`config.mk`:
```
export PLATFORM = ihp-sg13g2
export DESIGN_NAME = alarm_controller_flat
export DESIGN_NICKNAME = d
export VERILOG_FILES = /design/src/rtl/alarm_controller_if.sv /design/src/rtl/alarm_controller.sv /design/src/flat_wrapper.sv
export SDC_FILE = /design/constraint.sdc
export NUM_CORES = 1
export LEC_CHECK = 0
export ABC_AREA = 1
export ABC_CLOCK_PERIOD_IN_PS = 1400
export BUFFER_PORTS_ARGS = -buffer_cell sg13g2_buf_2
export CORE_UTILIZATION = 59
export DETAILED_ROUTE_END_ITERATION = 8
export GPL_TIMING_DRIVEN = 1
export HOLD_SLACK_MARGIN = 0.03
export PLACE_DENSITY = 0.9
export SLEW_MARGIN = 20
export SYNTH_ARGS = -nofsm -noshare
export SYNTH_HDL_FRONTEND = slang
export SYNTH_SLANG_ARGS = --single-unit
```
`constraint.sdc`:
```
create_clock -name clk_fast -period 1.4 [get_ports clk_fast]
set_input_delay 0.14 -clock clk_fast [delete_from_list [all_inputs] [get_ports clk_fast]]
set_output_delay 0.14 -clock clk_fast [all_outputs]
set_load 0.005 [all_outputs]
```
`src/rtl/alarm_controller_if.sv`:
```
// Signal bundle between the alarm sequencer and its surroundings.
interface alarm_controller_if;
  // en and match are levels; tick_1hz, snooze and dismiss are one-cycle strobes
  // that are acted on in the cycle they are high, with no acknowledge.
  logic       en;
  logic       match;
  logic       tick_1hz;
  logic       snooze;
  logic       dismiss;
  logic [1:0] state;
  logic       ringing;
  logic       snooze_active;
  logic       beep;
  logic       output_blank;

  modport master (
    output en, match, tick_1hz, snooze, dismiss,
    input  state, ringing, snooze_active, beep, output_blank
  );

  modport slave (
    input  en, match, tick_1hz, snooze, dismiss,
    output state, ringing, snooze_active, beep, output_blank
  );
endinterface

```
`src/rtl/alarm_controller.sv`:
```
// Alarm sequencer: arm/disarm, match-edge trigger, ring timeout, snooze cycle,
// beep tone and blink pattern for the display.
module alarm_controller #(
  parameter int RING_SECONDS   = 300,
  parameter int SNOOZE_SECONDS = 540,
  parameter int MAX_SNOOZE     = 3,
  parameter int TONE_DIV       = 16
) (
  input  logic              clk_fast,
  input  logic              reset,
  alarm_controller_if.slave bus
);

  localparam logic [1:0] S_IDLE    = 2'd0;
  localparam logic [1:0] S_ARMED   = 2'd1;
  localparam logic [1:0] S_RINGING = 2'd2;
  localparam logic [1:0] S_SNOOZE  = 2'd3;

  localparam int TW = (TONE_DIV > 1) ? $clog2(TONE_DIV) : 1;

  logic [1:0]    state_q, state_d;
  logic [11:0]   timer_q, timer_d;
  logic          gate_q, gate_d;
  logic [2:0]    snz_q, snz_d;
  logic          match_d;
  logic          trig;
  logic          tone_q;
  logic [TW-1:0] tone_cnt_q;

  assign trig = bus.match & ~match_d;

  always_comb begin
    state_d = state_q;
    timer_d = timer_q;
    gate_d  = gate_q;
    snz_d   = snz_q;
    case (state_q)
      S_IDLE: begin
        if (bus.en) state_d = S_ARMED;
      end
      S_ARMED: begin
        if (!bus.en) begin
          state_d = S_IDLE;
        end else if (trig) begin
          state_d = S_RINGING;
          timer_d = 12'(RING_SECONDS);
          gate_d  = 1'b1;
          snz_d   = 3'd0;
        end
      end
      S_RINGING: begin
        if (!bus.en) begin
          state_d = S_IDLE;
        end else if (bus.dismiss) begin
          state_d = S_ARMED;
        end else if (bus.snooze && (snz_q < 3'(MAX_SNOOZE))) begin
          state_d = S_SNOOZE;
          timer_d = 12'(SNOOZE_SECONDS);
          snz_d   = snz_q + 3'd1;
        end else if (bus.tick_1hz) begin
          if (timer_q == 12'd1) begin
            state_d = S_ARMED;
          end else begin
            timer_d = timer_q - 12'd1;
            gate_d  = ~gate_q;
          end
        end
      end
      default: begin
        if (!bus.en) begin
          state_d = S_IDLE;
        end else if (bus.dismiss) begin
          state_d = S_ARMED;
        end else if (bus.tick_1hz) begin
          if (timer_q == 12'd1) begin
            state_d = S_RINGING;
            timer_d = 12'(RING_SECONDS);
            gate_d  = 1'b1;
          end else begin
            timer_d = timer_q - 12'd1;
          end
        end
      end
    endcase
  end

  // match_d resets high so a reset inside the match minute cannot produce an edge.
  always_ff @(posedge clk_fast) begin
    if (reset) begin
      state_q <= S_IDLE;
      timer_q <= 12'd0;
      gate_q  <= 1'b0;
      snz_q   <= 3'd0;
      match_d <= 1'b1;
    end else begin
      state_q <= state_d;
      timer_q <= timer_d;
      gate_q  <= gate_d;
      snz_q   <= snz_d;
      match_d <= bus.match;
    end
  end

  always_ff @(posedge clk_fast) begin
    if (reset || (state_q != S_RINGING)) begin
      tone_cnt_q <= '0;
      tone_q     <= 1'b0;
    end else if (tone_cnt_q == TW'(TONE_DIV - 1)) begin
      tone_cnt_q <= '0;
      tone_q     <= ~tone_q;
    end else begin
      tone_cnt_q <= tone_cnt_q + 1'b1;
    end
  end

  assign bus.state         = state_q;
  assign bus.ringing       = (state_q == S_RINGING);
  assign bus.snooze_active = (state_q == S_SNOOZE);
  assign bus.beep          = (state_q == S_RINGING) & gate_q & tone_q;
  assign bus.output_blank  = ~((state_q == S_RINGING) & ~gate_q);

endmodule

```
`src/flat_wrapper.sv`:
```
// flat-port wrapper written by rule: the top's interface ports become plain ports
module alarm_controller_flat 
#(
  parameter int RING_SECONDS   = 300,
  parameter int SNOOZE_SECONDS = 540,
  parameter int MAX_SNOOZE     = 3,
  parameter int TONE_DIV       = 16
)
  (clk_fast, reset, bus_en, bus_match, bus_tick_1hz, bus_snooze, bus_dismiss, bus_state, bus_ringing, bus_snooze_active, bus_beep, bus_output_blank);
  alarm_controller_if bus_i ();
  input  logic clk_fast;
  input  logic reset;
  input wire logic [$bits(bus_i.en)-1:0] bus_en;
  input wire logic [$bits(bus_i.match)-1:0] bus_match;
  input wire logic [$bits(bus_i.tick_1hz)-1:0] bus_tick_1hz;
  input wire logic [$bits(bus_i.snooze)-1:0] bus_snooze;
  input wire logic [$bits(bus_i.dismiss)-1:0] bus_dismiss;
  output wire logic [$bits(bus_i.state)-1:0] bus_state;
  output wire logic [$bits(bus_i.ringing)-1:0] bus_ringing;
  output wire logic [$bits(bus_i.snooze_active)-1:0] bus_snooze_active;
  output wire logic [$bits(bus_i.beep)-1:0] bus_beep;
  output wire logic [$bits(bus_i.output_blank)-1:0] bus_output_blank;
  assign bus_i.en = bus_en;
  assign bus_i.match = bus_match;
  assign bus_i.tick_1hz = bus_tick_1hz;
  assign bus_i.snooze = bus_snooze;
  assign bus_i.dismiss = bus_dismiss;
  assign bus_state = bus_i.state;
  assign bus_ringing = bus_i.ringing;
  assign bus_snooze_active = bus_i.snooze_active;
  assign bus_beep = bus_i.beep;
  assign bus_output_blank = bus_i.output_blank;
  alarm_controller #(.RING_SECONDS(RING_SECONDS), .SNOOZE_SECONDS(SNOOZE_SECONDS), .MAX_SNOOZE(MAX_SNOOZE), .TONE_DIV(TONE_DIV)) u_core (.clk_fast(clk_fast), .reset(reset), .bus(bus_i));
endmodule
```
==> flow_metrics.tcl, run 1 <==
set metrics [dict create \
    status "complete, no violations" \
    static-leakage-power_nw 90.1 \
    synthDominantCellAreaShare_pct 42.4 \
    achievable-frequency_ghz 0.791 \
    syn-cell-area_mm2 0.00277 \
    timing.setup.critical_path_class "flop to flop" \
    clock_sinks 24 \
    place_hpwl_um 3620 \
    insertion_delay_ns 0.21 \
    finalHoldViolCount 0 \
    cell_total_after_placement 265 \
    maxSlewViolCount 0 \
    netlist_instances 225 \
    floorplan.io_pins 13 \
    yosys_warnings 1 \
    finish.cell_count_without_fillers 278 \
    p_per_area_mw_per_mm2 477 \
    post_drt_wl_per_cell_um 16.6 \
    pin_count_of_the_biggest_net_entering_global_routing 9 \
    core-area_mm2 0.00438 \
    timing.slew.headroom_pct 91.3 \
    yosys_register_bits 24 \
    setup-violations-final 0 \
    area.growth.synth_to_final_pct 14.9 \
    worst-endpoint-required_ns 1.48 \
    initial_utilization_pct 63.3 \
    post_route_cells_drive_above_1_share_pct 12.6 \
    cts_hold_repair.buffers 0 \
    mostFrequentLayoutCells "45 x sg13g2_nor2_1, 44 x sg13g2_nand2_1, 30 x sg13g2_inv_1, 24 x sg13g2_dfrbpq_1, 24 x sg13g2_tiehi" \
    die_h_um 104 \
    seq_total_area_yosys_pct 42.4 \
    synth_top_cell_by_area "sg13g2_dfrbpq_1" \
    drc_violation_count_after_routing 0 \
    first_global_vias 1401 \
    timing.final.crit_share_pct 90.3 \
    num_rows 17 \
    grt.overflow.total 0 \
    synth_area_leaders "sg13g2_dfrbpq_1 42%, sg13g2_nor2_1 12%, sg13g2_nand2_1 12%, sg13g2_a21oi_1 6.5%, sg13g2_inv_1 5.9%" \
    fin_skew_ns 0.00941 \
    fanout_violations 0 \
    dr.first_iter.drc_count 125 \
    worst-endpoint-arrival_ns 1.35 \
    place_congestion 0.458 \
    grt_pass1_wl_um 7570 \
    worst_setup_path_end_kind "flop" \
    grt_use_total_pct 6.33 \
    antenna-diode-count 0 \
    layout_commonest_cell "sg13g2_nor2_1" \
    floorplan.tapcells 0 \
    fin_worst_hold_slack_ns 0.0892 \
    initial_antenna_violation_count 0 \
    slowest_delay_ns 0.25 \
    layout.nets 287 \
    cts.root.buffer_cell "sg13g2_buf_2" \
    synth.avg_cell_area_um2 12.3 \
    clock_buffers_created_by_tritoncts 5 \
    timing.max_cap.violations 0 \
    min_period_ns 1.26 \
    timing.critical_path.from_type "flop" \
    chipWidth_um 104 \
    critical_path.cell_chain "inv_4, nor2_2, inv_4, o21ai_1, nand2_2, nor2_2, buf_1, nand3_1, a21oi_1" \
    max_slew.worst_pin.slew_ns 0.218 \
    port_buffers 12 \
    critical_path_cell_with_the_highest_stage_delay "sg13g2_dfrbpq_1" \
    route.detailed.vias_per_inst 5.34 \
    clock_path_buffers 2 \
    clock_tree.htree_level_count 2 \
    route.vias.total 1485 \
    vdd.ir_drop.worst_mv 6.08 \
    class_of_the_most_critical_hold_timing_path "input port to flop" \
    critical_path.max_fanout 8 \
    route.antenna.remaining_nets 0 \
    die-area_mm2 0.0107 \
    final.setup.tns_ns 0 \
    first_pass_iters 4 \
    cts_tree "done" \
    clkSlewWorstSetupHoldPaths_ns 0.07 \
    grt_setup_unrepaired "no" \
    fillerInstances 202 \
    route.final.wire_length_um 4600 \
    ys_types 23 \
]
-- layer usage --
| layer | wire [µm] | share of wire, % | track usage [%] |
|---|---|---|---|
| Metal2 | 2490 | 54 | 16.7 |
| Metal3 | 1970 | 43 | 9.57 |
| Metal4 | 140 | 3.0 | 0 |
| Metal5 | 0 | 0 | 0 |
-- stage by stage --
stage                     setup WS [ns]  instance area [µm²]  util, %  total power, mW
final                             0.136                 3180     72.7             1.52
after global routing            0.00839                 3180     72.7             1.59
after CTS                        0.0521                 3110     70.9             1.49
after detailed placement         0.0768                 3060     69.9             1.30
after global placement            0.113                 3060     69.9             1.29
after floorplan                   0.180                 2940        -             1.22
-- logic make-up after synthesis --
group,after synthesis,synth area share (%)
AOI/OAI and AO/OA,34,11.4
xor gates and xnor gates,1,0.524
buffers and inverters,38,9.10
DFF,24,42.4
other,1,0.262
and+or+nand+nor,127,36.3
-- timing repair --
item | CTS | global route
setup buffers | 0 | 8
endpoints found under the setup margin | 0 | 9
resized for setup | 0 | 6
-- cell type report --
cell class	instances	area (µm²)	area share, %
multi-input cells	162	1350	42.5
clock buffers	5	45.4	1.42
flip-flops and latches	24	1180	36.9
tie cells	24	174	5.47
inverters	35	207	6.50
repair buffers	28	230	7.24
-- cell usage after synthesis --
master and count:
sg13g2_and2_1 1, sg13g2_nor2_2 3, sg13g2_nand2b_1 2, sg13g2_nor3_1 10, sg13g2_inv_1 30, sg13g2_nand2_1 45, sg13g2_xnor2_1 1, sg13g2_nor2b_1 1
sg13g2_buf_1 1, sg13g2_nand2_2 3, sg13g2_inv_2 3, sg13g2_o21ai_1 12, sg13g2_nor2_1 46, sg13g2_nand3_1 14, sg13g2_inv_4 2, sg13g2_a21oi_1 20
sg13g2_nor3_2 1, sg13g2_buf_4 1, sg13g2_nand4_1 1, sg13g2_a21o_1 2, sg13g2_tiehi 1, sg13g2_dfrbpq_1 24, sg13g2_buf_8 1
-- critical path, delay by kind of cell, from the launching register on --
| kind | cells | cell delay (ns) |
|---|---|---|
| AO/OA/AOI/OAI | 2 | 0.16 |
| buffers and inverters | 3 | 0.29 |
| flip-flops | 1 | 0.25 |
| AND/OR/NAND/NOR | 4 | 0.43 |
-- power by group --
part           switching, mW  internal (mW)
combinational          0.210          0.121
sequential            0.0172          0.959
clock                  0.139         0.0715
total                  0.366           1.15
-- registers in the layout, indices dropped and copies added, names as in the netlist --
register / cells
u_core.bus.state: 2
u_core.gate_q: 1
u_core.match_d: 1
u_core.snz_q: 3
u_core.timer_q: 12
u_core.tone_cnt_q: 4
u_core.tone_q: 1
-- path summary, 6_finish.rpt --
| path | slack, ns | start | end | cells past startpoint |
|---|---|---|---|---|
| hold / removal | 0.09 | reset | u_core.bus.state[0]$_SDFFE_PP0P_ | 2 |
| setup / recovery | 0.14 | u_core.bus.state[0]$_SDFFE_PP0P_ | u_core.timer_q[4]$_SDFFE_PP0P_ | 9 |
| setup reg to reg | 0.14 | u_core.bus.state[0]$_SDFFE_PP0P_ | u_core.timer_q[4]$_SDFFE_PP0P_ | 9 |
| hold reg to reg | 0.28 | u_core.tone_cnt_q[0]$_SDFF_PP0_ | u_core.tone_cnt_q[0]$_SDFF_PP0_ | 1 |
Note: power is estimated with default switching activity, not from simulation.
==> inputs of run 2 (changes only) <==
GPL_TIMING_DRIVEN = 0   (was 1)
REMOVE_ABC_BUFFERS = 1   (was default)
==> flow_metrics.tcl, run 2 (synthesized netlist as in run 1, its figures left out) <==
set metrics [dict create \
    area.growth.synth_to_final_pct 17.1 \
    pin_count_of_the_biggest_net_entering_global_routing 9 \
    clock_buffers_created_by_tritoncts 5 \
    die_h_um 104 \
    die-area_mm2 0.0107 \
    route.final.wire_length_um 4850 \
    cts.root.buffer_cell "sg13g2_buf_2" \
    largest_registers "u_core.timer_q: 12 flops, u_core.tone_cnt_q: 4 flops, u_core.snz_q: 3 flops" \
    clock_sinks 24 \
    max_slew.worst_pin.slew_ns 0.210 \
    critical-path-top-cell-by-count "sg13g2_nor2_1" \
    vdd.ir_drop.worst_mv 4.53 \
    layout.cell_area.non_filler_mm2 0.00325 \
    route.antenna.remaining_nets 0 \
    timing.final.crit_share_pct 96.5 \
    initial_antenna_violation_count 0 \
    grt.overflow.total 0 \
    dr.first_iter.drc_count 94 \
    worst_setup_path_end_kind "flop" \
    pre_cts_ws_ns -0.139 \
    grt_use_total_pct 6.62 \
    route.vias.total 1513 \
    maxSlewViolCount 0 \
    clkSlewWorstSetupHoldPaths_ns 0.07 \
    critical_path.max_fanout 8 \
    status "complete, no violations" \
    cts_tree "done" \
    core-area_mm2 0.00438 \
    place_congestion 0.502 \
    post_route_cells_drive_above_1_share_pct 16.5 \
    regToRegSetupSlack_ns 0.05 \
    port_buffers 12 \
    floorplan.io_pins 13 \
    fillerInstances 226 \
    mostFrequentLayoutCells "43 x sg13g2_nand2_1, 42 x sg13g2_nor2_1, 29 x sg13g2_inv_1, 24 x sg13g2_tiehi, 21 x sg13g2_dfrbpq_1" \
    grt_pass1_wl_um 8020 \
    route.detailed.vias_per_inst 5.42 \
    num_rows 17 \
    p_per_area_mw_per_mm2 470 \
    slowest_delay_ns 0.22 \
    clock_path_buffers 2 \
    static-leakage-power_nw 82.3 \
    clock_tree.htree_level_count 2 \
    critical_path_cell_with_the_highest_stage_delay "sg13g2_dfrbpq_2" \
    timing.slew.headroom_pct 91.6 \
    fin_ws_ns 0.0486 \
    timing.setup.critical_path_class "flop to flop" \
    initial_utilization_pct 63.3 \
    post_drt_wl_per_cell_um 17.4 \
    cts_hold_repair.buffers 0 \
    placed_area_mm2 0.00305 \
    worst-endpoint-required_ns 1.50 \
    number_of_flip_flops_under_the_largest_register_name 12 \
    floorplan.tapcells 0 \
    crit_family "simple AND/OR/NAND/NOR gates" \
    antenna-diode-count 0 \
    worst-endpoint-arrival_ns 1.45 \
    timing.max_cap.violations 0 \
    critical_path.cell_chain "inv_1, nor2_1, nand2_1, nor2_2, nand2_2, nand2_1, nand3_1, buf_4, nand2_2, buf_4, nor2_1, nor2_1, nor2_1" \
    first_global_vias 1459 \
    layout.nets 288 \
    setup-violations-final 0 \
    fin_skew_ns 0.00668 \
    final.setup.tns_ns 0 \
    layout_commonest_cell "sg13g2_nand2_1" \
    finalHoldViolCount 0 \
    place_hpwl_um 3650 \
    first_pass_iters 4 \
    chipWidth_um 104 \
    timing.critical_path.from_type "flop" \
    fanout_violations 0 \
    cp.buffers_inverters 3 \
    achievable-frequency_ghz 0.740 \
    class_of_the_most_critical_hold_timing_path "input port to flop" \
    insertion_delay_ns 0.20 \
    registers.top_by_ff_count "u_core.timer_q" \
    min_period_ns 1.35 \
    drc_violation_count_after_routing 0 \
]
-- run 2: cell types whose count changed in the layout (fill, tap and decap cells not counted), sizes merged --
| cell | previous run | this run |
|---|---|---|
| buf | 33 | 34 |
-- run 2: area by class of cell --
| class | instances | area (µm²) | area share, % |
|---|---|---|---|
| flip-flops and latches | 24 | 1180 | 36.4 |
| repair buffers | 29 | 270 | 8.33 |
| tie cells | 24 | 174 | 5.37 |
| multi-input cells | 162 | 1370 | 42.1 |
| inverters | 35 | 209 | 6.43 |
| clock buffers | 5 | 45.4 | 1.40 |
-- run 2: metrics by stage --
stage / utilization, % / power, mW / cells / hold WS [ns]
5_1_grt: 74.1 / 1.61 / 279 / 0.0854
3_5_place_dp: 69.7 / 1.29 / 264 / 0.269
3_3_place_gp: 68.6 / 1.28 / 257 / 0.257
4_1_cts: 71.5 / 1.50 / 270 / 0.0923
2_1_floorplan: - / 1.22 / 245 / 0.193
6_report: 74.1 / 1.53 / 279 / 0.103
-- run 2: worst paths after layout --
path                                     end  depth (start not counted)                       startpoint
max           u_core.timer_q[0]$_SDFFE_PP0P_                         13   u_core.timer_q[0]$_SDFFE_PP0P_
min                u_core.match_d$_SDFF_PP1_                          3                        bus_match
max reg2reg   u_core.timer_q[0]$_SDFFE_PP0P_                         13   u_core.timer_q[0]$_SDFFE_PP0P_
min reg2reg  u_core.tone_cnt_q[0]$_SDFF_PP0_                          1  u_core.tone_cnt_q[0]$_SDFF_PP0_
-- run 2: metal layers --
layer | wire (µm) | share of wire, % | vias up | global-route usage, %
Metal5 | 0 | 0 | - | 0
Metal4 | 274 | 5.6 | 0 | 0.228
Metal3 | 1960 | 40 | 51 | 9.80
Metal2 | 2620 | 54 | 653 | 17.5
Metal1 | - | - | 809 | -
-- run 2: timing repair --
| action | CTS | global route |
|---|---|---|
| gates resized for setup | 9 | 11 |
| pin swaps | 1 | 2 |
| setup buffers | 1 | 9 |
| setup endpoints to repair | 15 | 15 |
-- run 2: worst register-to-register path, delay by kind of cell (launching register included) --
| kind | cells | stage delay [ns] |
|---|---|---|
| DFF | 1 | 0.22 |
| buffers and inverters | 3 | 0.30 |
| and+or+nand+nor | 10 | 0.73 |
-- run 2: power breakdown --
part / internal (mW) / total [mW] / switching, mW
registers: 0.961 / 0.980 / 0.0188
clock network: 0.0716 / 0.209 / 0.138
logic: 0.128 / 0.337 / 0.208
==> inputs of run 3 (changes only) <==
ABC_CLOCK_PERIOD_IN_PS = 1180   (was 1400)
CORE_UTILIZATION = 54   (was 59)
PLACE_DENSITY = 0.87   (was 0.9)
clock period = 1.18 ns   (was 1.4 ns; I/O delays follow)
==> flow_metrics.tcl, run 3 (synthesized netlist as in run 1, its figures left out) <==
set metrics [dict create \
    clock_sinks 24 \
    cts.root.buffer_cell "sg13g2_buf_4" \
    worst-endpoint-arrival_ns 1.35 \
    timing.max_cap.violations 0 \
    first_pass_iters 4 \
    initial_utilization_pct 57.4 \
    place_congestion 0.481 \
    die_h_um 107 \
    setup-violations-final 13 \
    pre_cts_ws_ns -0.333 \
    critical_path.max_fanout 8 \
    antenna-diode-count 0 \
    slowest_delay_ns 0.22 \
    final.setup.tns_ns -0.952 \
    path_depth 11 \
    fin_skew_ns 0.00625 \
    post_route_core_utilization_pct 76.8 \
    worst_setup_path_end_kind "flop" \
    number_of_flip_flops_under_the_largest_register_name 12 \
    fanout_violations 0 \
    max_slew.worst_pin.slew_ns 0.222 \
    min_period_ns 1.28 \
    min_delay_path_depth 3 \
    violations "negative setup slack" \
    num_rows 18 \
    critical-path-top-cell-by-count "sg13g2_nor2_2" \
    dr.first_iter.drc_count 222 \
    place_hpwl_um 3620 \
    critical_path.cell_chain "nor2_2, o21ai_1, and2_2, nand2_2, nor2_2, buf_8, nand2_2, buf_8, nor2_2, nor2_2, nor2_2" \
    insertion_delay_ns 0.20 \
    mostFrequentLayoutCells "36 x sg13g2_buf_1, 34 x sg13g2_nand2_1, 25 x sg13g2_inv_1, 25 x sg13g2_nor2_1" \
    post_drt_wl_per_cell_um 21.6 \
    grt_setup_unrepaired "yes" \
    drc_violation_count_after_routing 0 \
    worstRegToRegCells 11 \
    floorplan.io_pins 13 \
    port_buffers 12 \
    fin_worst_hold_slack_ns 0.123 \
    crit_family "simple AND/OR/NAND/NOR gates" \
    largest_registers "u_core.timer_q: 12 flops, u_core.tone_cnt_q: 4 flops, u_core.snz_q: 3 flops" \
    layout.nets 317 \
    clkSlewWorstSetupHoldPaths_ns 0.05 \
    grt_use_total_pct 7.00 \
    cts_tree "done" \
    finalHoldViolCount 0 \
    total_power_mw 2.04 \
    post_route_cells_drive_above_1_share_pct 29.5 \
    chipWidth_um 107 \
    pin_count_of_the_biggest_net_entering_global_routing 9 \
    grt.overflow.total 0 \
    grt_pass1_wl_um 8630 \
    timing.setup.critical_path_class "flop to flop" \
    clock_path_buffers 2 \
    die-area_mm2 0.0114 \
    core-area_mm2 0.00483 \
    layout_commonest_cell "sg13g2_buf_1" \
    clock_tree.htree_level_count 2 \
    vdd.ir_drop.worst_mv 7.58 \
    critical_path_cell_with_the_highest_stage_delay "sg13g2_dfrbpq_2" \
    first_global_vias 1496 \
    clock_buffers_created_by_tritoncts 5 \
    registers.top_by_ff_count "u_core.timer_q" \
    route.detailed.vias_per_inst 5.89 \
    floorplan.tapcells 0 \
    route.antenna.remaining_nets 0 \
    static-leakage-power_nw 98.5 \
    route.vias.total 1815 \
    route.final.wire_length_um 6650 \
    timing.final.crit_share_pct 108 \
    timing.slew.headroom_pct 91.1 \
    initial_antenna_violation_count 0 \
    p_per_area_mw_per_mm2 550 \
    area.growth.synth_to_final_pct 34.0 \
    worst-endpoint-required_ns 1.25 \
    status "complete, but fails checks" \
    timing.critical_path.from_type "flop" \
    maxSlewViolCount 0 \
    fin_ws_ns -0.0962 \
    cp.buffers_inverters 2 \
    achievable-frequency_ghz 0.784 \
    cts_hold_repair.buffers 0 \
    class_of_the_most_critical_hold_timing_path "input port to flop" \
]
[run 3: changes by cell type in the layout (fill, tap and decap cells not counted), moves of 6 or more]
cell | previous run | this run
sg13g2_buf_8 | 0 | 6
sg13g2_nor2_2 | 7 | 24
sg13g2_nor2_1 | 42 | 25
sg13g2_buf_1 | 11 | 36
sg13g2_nand2_2 | 5 | 14
sg13g2_nand2_1 | 43 | 34
[run 3: final timing paths]
| path | slack, ns | from | endpoint |
|---|---|---|---|
| hold / removal | 0.12 | bus_match | u_core.match_d$_SDFF_PP1_ |
| setup reg to reg | -0.1 | u_core.bus.state[1]$_SDFFE_PP0P_ | u_core.timer_q[7]$_SDFFE_PP0P_ |
| hold reg to reg | 0.28 | u_core.tone_cnt_q[0]$_SDFF_PP0_ | u_core.tone_cnt_q[0]$_SDFF_PP0_ |
| setup / recovery | -0.1 | u_core.bus.state[1]$_SDFFE_PP0P_ | u_core.timer_q[7]$_SDFFE_PP0P_ |
[run 3: routing by layer]
layer	routed length (µm)	track usage, %
Metal2	3320	20.1
Metal3	2290	9.29
Metal4	1040	0
Metal5	10	0
[run 3: timing repair]
action / CTS / global route
cloned: 0 / 0
setup buffers: 17 / 26
resized for setup: 37 / 38
setup endpoints to repair: 17 / 16
pin swaps: 8 / 21
[run 3: per-stage QoR]
stage / instance area (µm²) / instances
after global routing: 3710 / 308
after detailed placement: 3050 / 264
after floorplan: 2890 / 245
final: 3710 / 308
after CTS: 3400 / 286
after global placement: 3000 / 257
[run 3: cell type report]
class / instances / area (µm²)
Clock buffer: 5 / 72.6
Timing Repair Buffer: 58 / 559
Sequential cell: 24 / 1190
Tie cell: 24 / 174
Fill cell: 194 / 1120
Inverter: 35 / 227
Multi-Input combinational cell: 162 / 1490
[run 3: worst reg2reg max path, delay by kind of cell (launching register included)]
| family | cells | stage delay [ns] |
|---|---|---|
| simple gates | 8 | 0.63 |
| flops | 1 | 0.22 |
| buf+inv | 2 | 0.22 |
| compound gates | 1 | 0.08 |
[run 3: power by group]
group,internal [mW],switching [mW]
sequential,1.15,0.0264
clock,0.156,0.174
combinational,0.209,0.327
